<file path="config.mk">
export PLATFORM = ihp-sg13g2
export DESIGN_NAME = snitch_icache_refill_coalescer
export DESIGN_NICKNAME = d
export VERILOG_FILES = /design/src/rtl/snitch_icache_refill_coalescer.sv
export SDC_FILE = /design/constraint.sdc
export NUM_CORES = 1
export LEC_CHECK = 0
export BUFFER_PORTS_ARGS = -buffer_cell sg13g2_buf_4
export CAP_MARGIN = 15
export CORE_MARGIN = 30
export CORE_UTILIZATION = 26
export DETAILED_ROUTE_END_ITERATION = 10
export SLEW_MARGIN = 20
export SYNTH_ARGS = -nofsm -noshare
export SYNTH_HDL_FRONTEND = slang
export SYNTH_SLANG_ARGS = --single-unit
</file>
<file path="constraint.sdc">
create_clock -name clk_i -period 3.5 [get_ports clk_i]
set_clock_uncertainty 0.15 [all_clocks]
set_input_delay 1.05 -clock clk_i [delete_from_list [all_inputs] [get_ports clk_i]]
set_output_delay 1.05 -clock clk_i [all_outputs]
set_load 0.01 [all_outputs]
</file>
<file path="src/rtl/snitch_icache_refill_coalescer.sv">
// snitch_icache_refill_coalescer
// Tracks outstanding L0 line refills in an in-order table in front of the L1 refill
// handler. Responses from L1 pass straight through to L0 with the ID mask of the
// head entry.
// Optional feature macro: SNITCH_ICACHE_COALESCE_EN. When it is defined, a request for a
// line already in the table merges its ID into that entry and does not cost another L1
// access. When it is undefined, every request allocates and the block is a plain
// in-order tracking FIFO.
module snitch_icache_refill_coalescer #(
    parameter int unsigned FETCH_AW   = 32,
    parameter int unsigned LINE_WIDTH = 128,
    parameter int unsigned ID_WIDTH   = 2,
    parameter int unsigned DEPTH      = 4
) (
    input  logic                  clk_i,
    input  logic                  rst_ni,
    input  logic [FETCH_AW-1:0]   in_req_addr_i,
    input  logic [ID_WIDTH-1:0]   in_req_id_i,
    input  logic                  in_req_valid_i,
    output logic                  in_req_ready_o,
    output logic [FETCH_AW-1:0]   out_req_addr_o,
    output logic [ID_WIDTH-1:0]   out_req_id_o,
    output logic                  out_req_valid_o,
    input  logic                  out_req_ready_i,
    input  logic [LINE_WIDTH-1:0] out_rsp_data_i,
    input  logic                  out_rsp_error_i,
    input  logic                  out_rsp_valid_i,
    output logic                  out_rsp_ready_o,
    output logic [LINE_WIDTH-1:0] in_rsp_data_o,
    output logic                  in_rsp_error_o,
    output logic [ID_WIDTH-1:0]   in_rsp_id_o,
    output logic                  in_rsp_valid_o,
    input  logic                  in_rsp_ready_i
);

    localparam int unsigned LINE_ALIGN = $clog2(LINE_WIDTH / 8);
    localparam int unsigned TAG_W      = FETCH_AW - LINE_ALIGN;
    localparam int unsigned PTR_W      = $clog2(DEPTH);
    localparam int unsigned CNT_W      = PTR_W + 1;

    typedef logic [PTR_W-1:0] ptr_t;
    typedef logic [CNT_W-1:0] cnt_t;

    typedef struct packed {
        logic                vld;
        logic [TAG_W-1:0]    tag;
        logic [ID_WIDTH-1:0] alloc_id;
        logic [ID_WIDTH-1:0] id_mask;
    } entry_t;

    localparam cnt_t FULL = cnt_t'(DEPTH);

    entry_t [DEPTH-1:0] entries;
    ptr_t               head;
    ptr_t               send;
    ptr_t               tail;
    cnt_t               count;
    // Entries allocated but not yet issued. With the table full, send == tail holds both
    // when nothing and when everything has been issued, so the issue side keeps its own
    // count instead of comparing pointers.
    cnt_t               pend;

    logic [TAG_W-1:0]   line_tag;
    logic               match;
    ptr_t               match_idx;
    logic               req_fire;
    logic               alloc;
    logic               merge;
    logic               issue;
    logic               pop;

    assign line_tag = in_req_addr_i[FETCH_AW-1:LINE_ALIGN];

    // Tag lookup over the valid entries, lowest index wins.
    always_comb begin
        // NOTE: every output of a combinational block gets a default first, so no path
        //       leaves it unassigned and no latch is inferred.
        match     = 1'b0;
        match_idx = '0;
`ifdef SNITCH_ICACHE_COALESCE_EN
        for (int i = DEPTH - 1; i >= 0; i--) begin
            if (entries[i].vld && (entries[i].tag == line_tag)) begin
                match     = 1'b1;
                match_idx = ptr_t'(i);
            end
        end
`endif
    end

    // A request that hits the head entry while that entry is popping is still merged:
    // its ID rides on the outgoing response, so no second L1 access is made. The head
    // is therefore never dropped from the lookup, and in_req_ready_o does not depend on
    // in_rsp_ready_i.
    assign in_req_ready_o  = (count != FULL) | match;
    assign req_fire        = in_req_valid_i & in_req_ready_o;
    assign alloc           = req_fire & ~match;
    assign merge           = req_fire & match;

    assign out_req_valid_o = (pend != '0);
    assign out_req_addr_o  = {entries[send].tag, {LINE_ALIGN{1'b0}}};
    assign out_req_id_o    = entries[send].alloc_id;
    assign issue           = out_req_valid_o & out_req_ready_i;

    assign in_rsp_valid_o  = out_rsp_valid_i & (count != '0);
    assign out_rsp_ready_o = in_rsp_ready_i;
    assign in_rsp_data_o   = out_rsp_data_i;
    assign in_rsp_error_o  = out_rsp_error_i;
    assign pop             = out_rsp_valid_i & in_rsp_ready_i & (count != '0);

`ifdef SNITCH_ICACHE_COALESCE_EN
    assign in_rsp_id_o = entries[head].id_mask
                       | ((merge && (match_idx == head)) ? in_req_id_i : '0);
`else
    assign in_rsp_id_o = entries[head].alloc_id;

    // Without coalescing nothing looks up the table or grows a mask, so the valid bits
    // and masks are bookkeeping only.
    logic [DEPTH-1:0] unused_vld;
    logic [DEPTH-1:0] unused_mask;
    // Collect the bookkeeping-only fields.
    always_comb begin
        unused_vld  = '0;
        unused_mask = '0;
        for (int i = 0; i < DEPTH; i++) begin
            unused_vld[i]  = entries[i].vld;
            unused_mask[i] = ^entries[i].id_mask;
        end
    end
`endif

    // Line offset bits never reach L1; requests are always line aligned.
    logic unused_offset;
    assign unused_offset = ^in_req_addr_i[LINE_ALIGN-1:0];

    // Table, pointers and counters, all under synchronous reset.
    always_ff @(posedge clk_i) begin
        if (!rst_ni) begin
            // NOTE: the table is only DEPTH entries and its fields drive out_req_* directly,
            //       so it is reset like any other register rather than treated as a RAM.
            entries <= '0;
            head    <= '0;
            send    <= '0;
            tail    <= '0;
            count   <= '0;
            pend    <= '0;
        end else begin
            // NOTE: non-blocking assignments make every update below see the pre-edge
            //       state, independent of statement order.
            if (merge) begin
                entries[match_idx].id_mask <= entries[match_idx].id_mask | in_req_id_i;
            end
            if (alloc) begin
                entries[tail].vld      <= 1'b1;
                entries[tail].tag      <= line_tag;
                entries[tail].alloc_id <= in_req_id_i;
                entries[tail].id_mask  <= in_req_id_i;
                tail                   <= tail + ptr_t'(1);
            end
            if (issue) begin
                send <= send + ptr_t'(1);
            end
            if (pop) begin
                entries[head].vld <= 1'b0;
                head              <= head + ptr_t'(1);
            end
            case ({alloc, pop})
                2'b10:   count <= count + cnt_t'(1);
                2'b01:   count <= count - cnt_t'(1);
                default: count <= count;
            endcase
            case ({alloc, issue})
                2'b10:   pend <= pend + cnt_t'(1);
                2'b01:   pend <= pend - cnt_t'(1);
                default: pend <= pend;
            endcase
        end
    end

    // L1 may only respond while at least one issued request is outstanding.
    assert property (@(posedge clk_i) disable iff (!rst_ni)
        out_rsp_valid_i |-> ((count != '0) && (count != pend)));

endmodule

</file>
==> impl.org, run 1 <==
** Clocking
- Clock-pin slew was measured on the worst setup and hold paths at around 0.020 ns.
- The number of clock buffers added by TritonCTS is 49.
- Gates resized during post-CTS repair numbered 0.
- The cell sitting at the root of the clock tree is a sg13g2_buf_8.
- For this design, the sink count on the clock tree is 132.
- Clock Tree Buf Depth :: 3
- Depth of the CTS H-tree :: 5
- Hold repair after CTS inserted 0 buffers.
- Post-CTS Repair Setup Buffers :: 0
- CTS tree :: built
- Later-pin clock latency in the skew report :: approximately 0.36 ns

** Final layout
- The number of antenna diodes in the final layout is 0.
- Area grow syn2layout :: 17.4%
- Count of non-filler cells in the finished layout :: about 800
- Finished Cell Area :: 0.0159 mm^2
- Fill cells in the final layout number roughly 3300.
- Layout net count :: around 1000
- Post-Route Utilization :: 0.307
- Proportion of layout cells with a drive suffix above 1 :: 0.168

** GRT
- The number of global-route vias before repair was about 5000.
- For this run, the total global-route usage over all layers was measured as 0.0388.
- The number of antenna violations at the first check in global routing came to 0.
- The first global-routing pass estimated ~36000 um of wire.
- After global routing the overflow that remains totals 0.
- Entering global routing, the biggest net connects 17 pins.

** Setup path
- Critical Path Start Type :: flop
- Peak fanout along the critical path :: 5
- Most used cell, CP :: sg13g2_buf_1
- STA classifies the critical path endpoint as an output pin.
- On the critical path the largest part of the delay comes from buffers and inverters.
- Required time of the critical path :: roughly 2.3 ns
- For the worst setup path, the data arrival time is around 1.6 ns.
- Type of the worst setup path :: reg -> out
- Walking the worst path, the cells encountered are buf_1 > buf_1 > mux4_1 > buf_4.
- Number of buffers and inverters on the critical path :: 3
- Highest-delay cell along the critical path :: sg13g2_mux4_1
- For this run, the slowest stage of the critical path takes around 0.33 ns.

** Drt
- DRC errors left :: 0
- Using the TritonRoute via totals, the vias-per-cell ratio works out to 5.52.
- Drt first pass iters :: 4
- Detailed routing inserted a total of 4507 vias.
- The detail route stage leaves a number of antenna-violating nets equal to 0.
- In this run, the number of DRC markers left after iteration 0 of detailed routing was around 240.
- Per-cell routed wire length :: around 29 um
- Total wire length after detailed routing :: approximately 24000 um

** Timing
- Clock period minus worst slack :: roughly 2.8 ns
- Setup repair after global routing left no endpoint under its margin.
- Max-fanout violation count :: 1
- Ratio of final minimum period to clock period :: 0.807
- Headroom to the max-slew limit came out at 0.788.
- At the pin with the least slew margin, the transition time is about 0.53 ns.
- Based on the critical path, the design can be clocked at up to about 0.35 GHz.
- Number of failing setup endpoints in the final timing report :: 0
- Setup slack of the critical path after layout :: a little under 0.7 ns
- The final count of hold timing violations is 0.
- After routing, the total negative slack on setup checks comes to 0 ns.
- The max-slew violation total from the final report was 0.

** Die
- Floorplan Core Area :: ~0.052 mm^2
- The die covers ~0.083 mm^2.
- Tap Cells :: 0
- Die Wd :: about 290 um
- Effective utilization at floorplan :: 0.262
- Die height :: 288 um
- # rows :: 60
- Number of I/O pins :: around 340

** Synth
- Top-count cell post-synth :: sg13g2_buf_1
- The synthesized netlist contains 32 unique library cells.
- A synthesized cell averages approximately 20 um^2.
- Top cell type's share of synthesized area :: 0.479
- Commonest cells in the netlist :: sg13g2_buf_1 (156), sg13g2_and2_1 (151), sg13g2_dfrbpq_1 (132)
- Sequential-to-total area share from yosys stat :: 0.479
- Dominant cell type by area after synthesis :: sg13g2_dfrbpq_1
- In the post-synthesis netlist, the biggest area contributors are sg13g2_dfrbpq_1 (48%), sg13g2_mux2_1 (15%), sg13g2_and2_1 (10%).
- Cell count after synthesis :: around 680
- Counting flops and latches in the post-synthesis netlist gives approximately 130.
- After synthesis the cells add up to between 0.01 and 0.015 mm^2.
- For this run, the leading register cell type out of synthesis is sg13g2_dfrbpq_1.
- Synthesis Warnings :: 1

** Placement
- Once detailed placement completed, the half-perimeter wirelength came to 17500 um.
- Post-detailed-placement cell area :: between 0.01 and 0.015 mm^2
- The congestion estimate from routability-driven global placement came to 0.495.
- The number of placed instances, taps included, is between 700 and 800.
- Input and output buffers added on the ports amount to a little over 70.
- Worst slack at placement :: between 0.8 and 0.9 ns

** Power
- IR analysis of the VDD net gives a maximum drop of between 7 and 8 mV.
- In this run the static leakage power is between 2000 and 2500 nW.
- Power spread over the standard cell area amounts to 281 mW/mm^2.

** Outcome
- The checks that failed: fanout limit.
- Outcome :: complete, but fails checks

** Run
- Number of maximum-capacitance constraint violations :: 0

** Worst hold path
- The worst hold path belongs to the class reg -> reg.
-- kinds of logic (layout without fill, tap and decap cells) --
group / Yosys count / in the layout / share of synthesized area
other: 2 / 136 / 0.00107
flip-flops: 132 / 132 / 0.479
XOR/XNOR: 6 / 6 / 0.00645
AND/OR/NAND/NOR: 187 / 187 / 0.126
multiplexers: 154 / 154 / 0.255
AO/OA/AOI/OAI: 16 / 16 / 0.0129
buffers and inverters: 187 / 185 / 0.119
-- where the power goes --
group | total, mW | internal [mW] | switching (mW)
Sequential | 2.15 | 2.13 | 0.0245
Clock | 1.92 | 1.36 | 0.566
Combinational | 0.382 | 0.227 | 0.155
-- worst register-to-register path, stage delays in order, from the launching register on --
cell             delay, ns
sg13g2_dfrbpq_1       0.25
sg13g2_inv_1          0.10
sg13g2_a21oi_2        0.17
sg13g2_nand3b_1       0.48
sg13g2_buf_1          0.33
sg13g2_mux2_1         0.19
-- metrics by stage --
stage,total power [mW],hold slack [ns]
4_1_cts,4.50,0.180
5_1_grt,4.61,0.207
3_3_place_gp,2.55,0.163
6_report,4.46,0.181
3_5_place_dp,2.55,0.173
2_1_floorplan,2.49,0.140
-- flip-flops by register name, indices dropped and copies added, names as in the netlist --
name	cells
send	2
entries	120
pend	3
head	2
tail	2
count	3
-- placed cells by master, fill, tap and decap left out, types with 2 or more instances in the layout --
master	count
sg13g2_and2_1	151
sg13g2_dfrbpq_1	132
sg13g2_tiehi	132
sg13g2_mux2_1	113
sg13g2_buf_4	71
sg13g2_buf_1	48
sg13g2_buf_8	33
sg13g2_mux4_1	32
sg13g2_buf_16	16
sg13g2_inv_1	13
sg13g2_mux2_2	9
sg13g2_nor2_1	8
sg13g2_nand3_1	7
sg13g2_o21ai_1	7
sg13g2_nand2_1	5
sg13g2_nor2b_1	4
sg13g2_xnor2_1	4
sg13g2_tielo	4
sg13g2_buf_2	4
sg13g2_nor3_1	3
sg13g2_a21oi_1	3
sg13g2_nand3b_1	3
sg13g2_a221oi_1	3
sg13g2_a21o_1	2
sg13g2_xor2_1	2
-- path summary, 6_finish.rpt --
check	end	depth (start not counted)	startpoint	slack, ns
worst max-delay path	out_req_addr_o[21]	4	send[0]	0.68
worst min-delay path	pend[1]	1	pend[1]	0.18
worst max register to register	entries[18]	5	count[1]	1.72
worst min register to register	pend[1]	1	pend[1]	0.18
-- metal layers --
layer,wire length [um],global-route usage,up-vias
Metal1,-,-,2431
Metal2,13100,0.0955,2028
Metal3,10200,0.0619,48
Metal4,328,0.00147,0
Metal5,0,0,-
-- layout make-up --
| class | instances | area, um^2 | area share |
|---|---|---|---|
| Inverter | 9 | 49.0 | 0.00309 |
| Timing Repair Buffer | 123 | 1420 | 0.0892 |
| Clock buffer | 49 | 1500 | 0.0949 |
| Tie cell | 136 | 987 | 0.0622 |
| Multi-Input combinational cell | 363 | 5410 | 0.341 |
| Sequential cell | 132 | 6470 | 0.408 |
| Clock inverter | 4 | 21.8 | 0.00137 |
Power figures use the tool's default switching activity.
==> inputs of run 2 (changes only) <==
- clock period: 3.5 -> 2.5 ns (I/O delays scaled with it)
==> impl.org, run 2 (same netlist as run 1, synthesis figures left out) <==
** Clocking
- The cell sitting at the root of the clock tree is a sg13g2_buf_8.
- Number of hold buffers added after CTS :: 0
- The H-tree was split into 5 levels.
- Clock Tree Buf Depth :: 3
- Clock-pin transition on the worst setup and hold timing paths :: 0.02 ns
- TritonCTS built the clock tree.
- Post-CTS timing repair inserted 0 buffers for setup.
- CTS sink cnt :: 132
- Resize count post-CTS :: 0
- Clock tree synthesis inserted a total of 49 buffers.
- At the later pin of the worst-skew pair, clock insertion delay measures between 0.3 and 0.4 ns.

** Timing
- Final hold violations :: 0
- In this run the tightest slew margin relative to its limit is 0.868.
- Ratio of final minimum period to clock period :: 0.927
- Final max-slew violation count :: 0
- Summed over all failing endpoints, the final setup total negative slack is 0 ns.
- For the pin with the worst max-slew slack, the measured transition is around 0.33 ns.
- The max-fanout violation count was 1.
- Number of failing setup endpoints in the final timing report :: 0
- Derived from the worst setup path, the maximum achievable clock frequency is ~0.43 GHz.
- The routed design could run at a clock period as short as approximately 2.3 ns.
- Setup repair after global routing left no endpoint under its margin.

** GRT
- Grt total ovfl :: 0
- Via count of the first global-routing pass :: 5256
- Entering global routing, the biggest net connects 17 pins.
- The first global-routing pass estimated roughly 37000 um of wire.
- Initial antenna violation count :: 0
- Across every metal layer, demand over resource in global routing totals 0.0398.

** Final layout
- Fill cell instance count of the final layout :: between 3000 and 4000
- Sequential standard cell area :: 0.00647 mm^2
- The register with the most flip-flops in the layout has 120 of them.
- In the layout the commonest cells are sg13g2_and2_1 (151), sg13g2_dfrbpq_1 (132), sg13g2_tiehi (132).
- Compared with the post-synthesis result, the final layout area differs by 18.4%.
- Of the cells placed in the final design, the portion with a size suffix greater than 1 is 0.192.
- Register name with the most flops :: entries
- Area used by multi-input combinational logic :: ~0.0054 mm^2
- The library cell used most frequently in the layout, excluding fill and tap cells, is sg13g2_and2_1.
- The largest registers in the layout are entries: 120 flops, count: 3 flops, pend: 3 flops.
- Post-Route Utilization :: 0.310
- Ant diodes :: 0
- After the last flow step, the layout net total stands at 989.

** Worst hold path
- Hold EP :: pend[1]
- Path class of the lowest-slack min-delay path :: reg -> reg
- Min-Delay Path Depth :: 1
- Launch point of the worst hold path :: pend[1]

** Power
- Sequential share of power :: 0.482
- Summed over all cells, the static leakage comes to 2340 nW.
- The internal power of the cells totals 5.20 mW.
- Combinational group share of total power :: 0.087
- Worst-case vdd ir drop :: roughly 2.3 mV
- Areal power density over the cells :: 390 mW/mm^2
- Share of total power in the clock network :: 0.431
- Switching share of power :: 0.167
- In this run the power spent charging and discharging nets is between 1 and 1.5 mW.

** Drt
- After detailed routing, the average wire length per cell comes to between 20 and 30 um.
- Total wire length after detailed routing :: roughly 24000 um
- First DRT Iteration DRCs :: 174
- DRC errors left :: 0
- Using the TritonRoute via totals, the vias-per-cell ratio works out to between 5 and 6.
- The detail route stage leaves a number of antenna-violating nets equal to 0.
- The routed layout has between 4000 and 5000 vias.
- Drt first pass iters :: 4

** Outcome
- Outcome :: complete, but fails checks
- The checks that failed: fanout limit.

** Die
- The flow inserted 0 tap cells.
- The total area inside the core boundary comes to roughly 0.052 mm^2.
- The die covers around 0.083 mm^2.
- Die height :: 288 um
- The die is about 290 um wide.
- Row generation in the floorplan step produced 60 rows.
- Effective utilization at floorplan :: 0.262
- Number of I/O pins :: 338

** Setup path
- Critical Path Start Type :: flop
- Worst R2R Start :: count[2]
- Of all nets on the critical path, the largest fanout is 8.
- The worst register-to-register path has a depth of 6.
- Required time of the critical path :: around 1.6 ns
- The critical path is of the reg -> out type.
- Data on the critical path arrives at its endpoint at 1.42 ns.
- STA classifies the critical path endpoint as an output pin.
- Critical Path Start :: send[0]
- End of the worst register-to-register path :: entries[80]
- For flop-to-flop paths, the worst setup slack is 0.91 ns.

** Run
- Across the run, the number of max-cap violations was 0.

** Placement
- At the end of routability-driven placement, the weighted congestion stood at 0.494.
- Port buffer count :: 71
- After legalization and detailed placement, the total HPWL measured between 15000 and 20000 um.
-- run 2: area by class of cell --
type,count,share of cell area
clock buffers,49,0.0940
clock inverters,4,0.00136
inverters,9,0.00306
multi-input cells,363,0.338
flip-flops and latches,132,0.404
tie cells,136,0.0617
repair buffers,129,0.0972
-- run 2: worst max path at each step --
| stage | to | slack [ns] | cells after the start |
|---|---|---|---|
| after floorplan | in_rsp_valid_o | 0.73 | 1 |
| after global placement | entries[25] | 0.41 | 7 |
| after detailed placement | entries[106] | 0.41 | 7 |
| after CTS | out_req_addr_o[29] | 0.11 | 3 |
| after global routing | out_req_addr_o[29] | 0.07 | 3 |
| final | out_req_addr_o[29] | 0.18 | 3 |
-- run 2: through the flow --
stage | cell area, um^2 | power (mW) | hold slack (ns) | std cells | setup WS, ns
global route | 16000 | 6.46 | 0.212 | 822 | 0.0725
floorplan | 14500 | 3.48 | 0.140 | 818 | 0.733
finish | 16000 | 6.25 | 0.165 | 822 | 0.181
CTS | 16000 | 6.31 | 0.172 | 822 | 0.114
detailed placement | 14500 | 3.59 | 0.166 | 769 | 0.412
global placement | 14500 | 3.58 | 0.164 | 769 | 0.410
-- run 2: critical path, stage by stage, from the launching register on --
cell	delay (ns)
sg13g2_dfrbpq_1	0.38
sg13g2_buf_4	0.28
sg13g2_mux4_1	0.29
sg13g2_buf_4	0.10
-- run 2: power groups by stage --
stage | logic, mW | clock network, mW | registers (mW)
finish | 0.542 | 2.69 | 3.01
global route | 0.591 | 2.85 | 3.02
CTS | 0.553 | 2.74 | 3.01
detailed placement | 0.550 | 0 | 3.04
global placement | 0.548 | 0 | 3.03
floorplan | 0.466 | 0 | 3.02
-- run 2: layer usage --
| layer | vias to the layer above | global-route usage | wire length, um |
|---|---|---|---|
| Metal5 | - | 0 | 0 |
| Metal4 | 0 | 0.00147 | 262 |
| Metal3 | 46 | 0.0639 | 10500 |
| Metal2 | 2060 | 0.0973 | 13300 |
| Metal1 | 2444 | - | - |
==> inputs of run 3 (changes only) <==
- REMOVE_ABC_BUFFERS: default -> 1
==> impl.org, run 3 (same netlist as run 1, synthesis figures left out) <==
** Outcome
- Outcome :: complete, but fails checks
- The checks that failed: fanout limit.

** Clocking
- CTS Root Cell :: sg13g2_buf_8
- Number of hold buffers added after CTS :: 0
- After clock tree synthesis, the setup repair step added 0 buffers.
- In this run, post-CTS repair resized a total of 0 instances.
- At the later pin of the worst-skew pair, clock insertion delay measures about 0.37 ns.
- Clock Tree Buf Depth :: 3
- Clock-pin slew was measured on the worst setup and hold paths at 0.02 ns.
- The tree built by TritonCTS fans out to between 100 and 150 sinks.
- Counting the buffers created by CTS gives 49.
- Depth of the CTS H-tree :: 5
- CTS tree :: built

** Power
- IR analysis of the VDD net gives a maximum drop of between 3 and 4 mV.
- Of the total power, the clock network draws 0.433.
- The analysis attributes to net switching a power of about 1.1 mW.
- Cell internal power was estimated by the tool at approximately 5.2 mW.
- For this design the static power due to leakage is about 2300 nW.
- Sequential share of power :: 0.481
- Of the total power, combinational logic draws 0.087.
- Of the total power, the share spent switching nets is 0.169.
- Power spread over the standard cell area amounts to approximately 390 mW/mm^2.

** Worst hold path
- Min-Delay Path Depth :: 1
- Launch point of the worst hold path :: pend[1]
- The min-delay analysis places its worst path in the category reg -> reg.
- Hold EP :: pend[1]

** GRT
- The first global-routing pass estimated 56300 um of wire.
- Entering global routing, the biggest net connects 17 pins.
- Global routing finished with a remaining overflow of 0.
- The number of global-route vias before repair came to roughly 5500.
- The number of antenna violations at the first check in global routing is 0.
- Across every metal layer, demand over resource in global routing totals 0.0684.

** Die
- Tap Cells :: 0
- Effective utilization at floorplan :: 0.262
- In this run the count of I/O pins placed on the die edge is ~340.
- The die covers between 0.08 and 0.09 mm^2.
- Die Wd :: roughly 290 um
- Die height :: 288 um
- # rows :: 60
- The region available for standard cell placement spans approximately 0.052 mm^2.

** Timing
- Setup repair after global routing left no endpoint under its margin.
- Max-fanout violation count :: 1
- Of the available clock period, the critical path in the final layout requires 0.920.
- Summed over all failing endpoints, the final setup total negative slack is 0 ns.
- At the pin with the least slew margin, the transition time is between 0.3 and 0.4 ns.
- Static timing analysis puts the maximum clock frequency at between 0.4 and 0.5 GHz.
- Hold Slack :: 0.175 ns
- Final hold violations :: 0
- Final max-slew violation count :: 0
- Number of failing setup endpoints in the final timing report :: 0
- Clock period minus worst slack :: approximately 2.3 ns
- Max-slew headroom at the worst pin :: 0.853

** Drt
- Before antenna repair, the detailed router went through 4 iterations.
- Per-cell routed wire length :: about 52 um
- The routed design has about 43000 um of wire.
- First DRT Iteration DRCs :: 139
- Summing over every cut layer, the via total after detailed routing is 4828.
- Detailed-routed wire length on Metal4 :: slightly below 1000 um
- The detailed router put a total of between 15000 and 20000 um of wire on Metal2.
- Detail Route Metal3 WL :: ~20000 um
- Count of nets left with antenna violations after detail routing :: 0
- In the routed layout, each cell is associated on average with a via count of a little under 6.
- After detailed routing, the number of remaining DRC violations is 0.

** Setup path
- In this run the worst path has a maximum fanout of 8.
- The critical path in this run is classified as reg -> out.
- Across all register-to-register paths, the minimum setup slack is roughly 0.90 ns.
- Critical Path Start Type :: flop
- In this run the critical register-to-register path is captured at entries[122].
- The worst register-to-register path begins at count[2].
- Required time of the critical path :: approximately 1.6 ns
- Arrival time at the worst endpoint :: around 1.4 ns
- R2R depth :: 6
- STA classifies the critical path endpoint as an output pin.

** Final layout
- Most common cell after layout, fill and taps aside :: sg13g2_and2_1
- The register with the most flip-flops in the layout has 120 of them.
- Proportion of layout cells with a drive suffix above 1 :: 0.181
- Relative to the synthesized area, the layout overhead comes to 18.2%.
- Ant diodes :: 0
- In the layout the commonest cells are sg13g2_and2_1 (151), sg13g2_dfrbpq_1 (132), sg13g2_tiehi (132).
- Top Registers :: entries: 120 flops, count: 3 flops, pend: 3 flops
- Sequential standard cell area :: 0.00647 mm^2
- After filler insertion, the fill cell instance count of the layout stands at 3351.
- The finished cells cover ~0.016 mm^2.
- The net count of the finished layout is 989.
- Register name with the most flops :: entries
- The multi-input combinational cells in the finished layout cover a total of about 0.0054 mm^2.

** Placement
- After legalization and detailed placement, the total HPWL measured roughly 34000 um.
- Post-detailed-placement cell area :: 0.0144 mm^2
- GPL Wtd Cong :: roughly 0.5
- Port buffering added 71 buffers.

** Run
- Number of maximum-capacitance constraint violations :: 0
-- run 3: cell types whose count changed in the layout (fill, tap and decap cells not counted) --
cell	before	now
sg13g2_buf_1	33	42
sg13g2_buf_2	16	11
sg13g2_buf_4	79	74
sg13g2_buf_8	34	35
-- run 3: per-layer routing --
metal / GRT usage / vias to the layer above / part of all wire
Metal5: 0.0400 / - / 0.16
Metal4: 0.00581 / 102 / 0.023
Metal3: 0.116 / 115 / 0.47
Metal2: 0.106 / 2167 / 0.35
Metal1: - / 2444 / -
-- run 3: worst max-delay path by stage --
stage / from / endpoint / slack (ns)
3_5_place_dp: in_req_valid_i / entries[10] / 0.42
4_1_cts: send[0] / out_req_addr_o[17] / 0.13
5_1_grt: send[1] / out_req_addr_o[24] / 0.11
6_report: send[0] / out_req_addr_o[24] / 0.20
2_1_floorplan: in_req_valid_i / entries[10] / 0.03
3_3_place_gp: in_req_valid_i / entries[115] / 0.44
-- run 3: worst max-delay path, cell delays in order (launching register included) --
cell             delay (ns)
sg13g2_dfrbpq_1        0.30
sg13g2_buf_4           0.23
sg13g2_buf_8           0.14
sg13g2_mux4_1          0.26
sg13g2_buf_4           0.10
-- run 3: stage by stage --
stage / utilization / worst slack [ns] / std cells / total power, mW
3_5_place_dp: 0.280 / 0.420 / 769 / 3.58
5_1_grt: 0.309 / 0.109 / 822 / 6.48
3_3_place_gp: 0.280 / 0.445 / 769 / 3.58
4_1_cts: 0.309 / 0.129 / 822 / 6.32
6_report: 0.309 / 0.201 / 822 / 6.26
2_1_floorplan: - / 0.0291 / 640 / 3.39
-- run 3: cell type report --
class	count	share of cell area
flip-flops and latches	132	0.405
multi-input cells	363	0.339
repair buffers	129	0.0956
clock buffers	49	0.0942
tie cells	136	0.0618
inverters	9	0.00307
clock inverters	4	0.00136
-- run 3: power groups by stage --
| stage | clock network, mW | logic (mW) | registers, mW |
|---|---|---|---|
| finish | 2.71 | 0.543 | 3.01 |
| global route | 2.87 | 0.590 | 3.02 |
| global placement | 0 | 0.550 | 3.03 |
| detailed placement | 0 | 0.551 | 3.03 |
| floorplan | 0 | 0.345 | 3.04 |
| CTS | 2.76 | 0.554 | 3.01 |
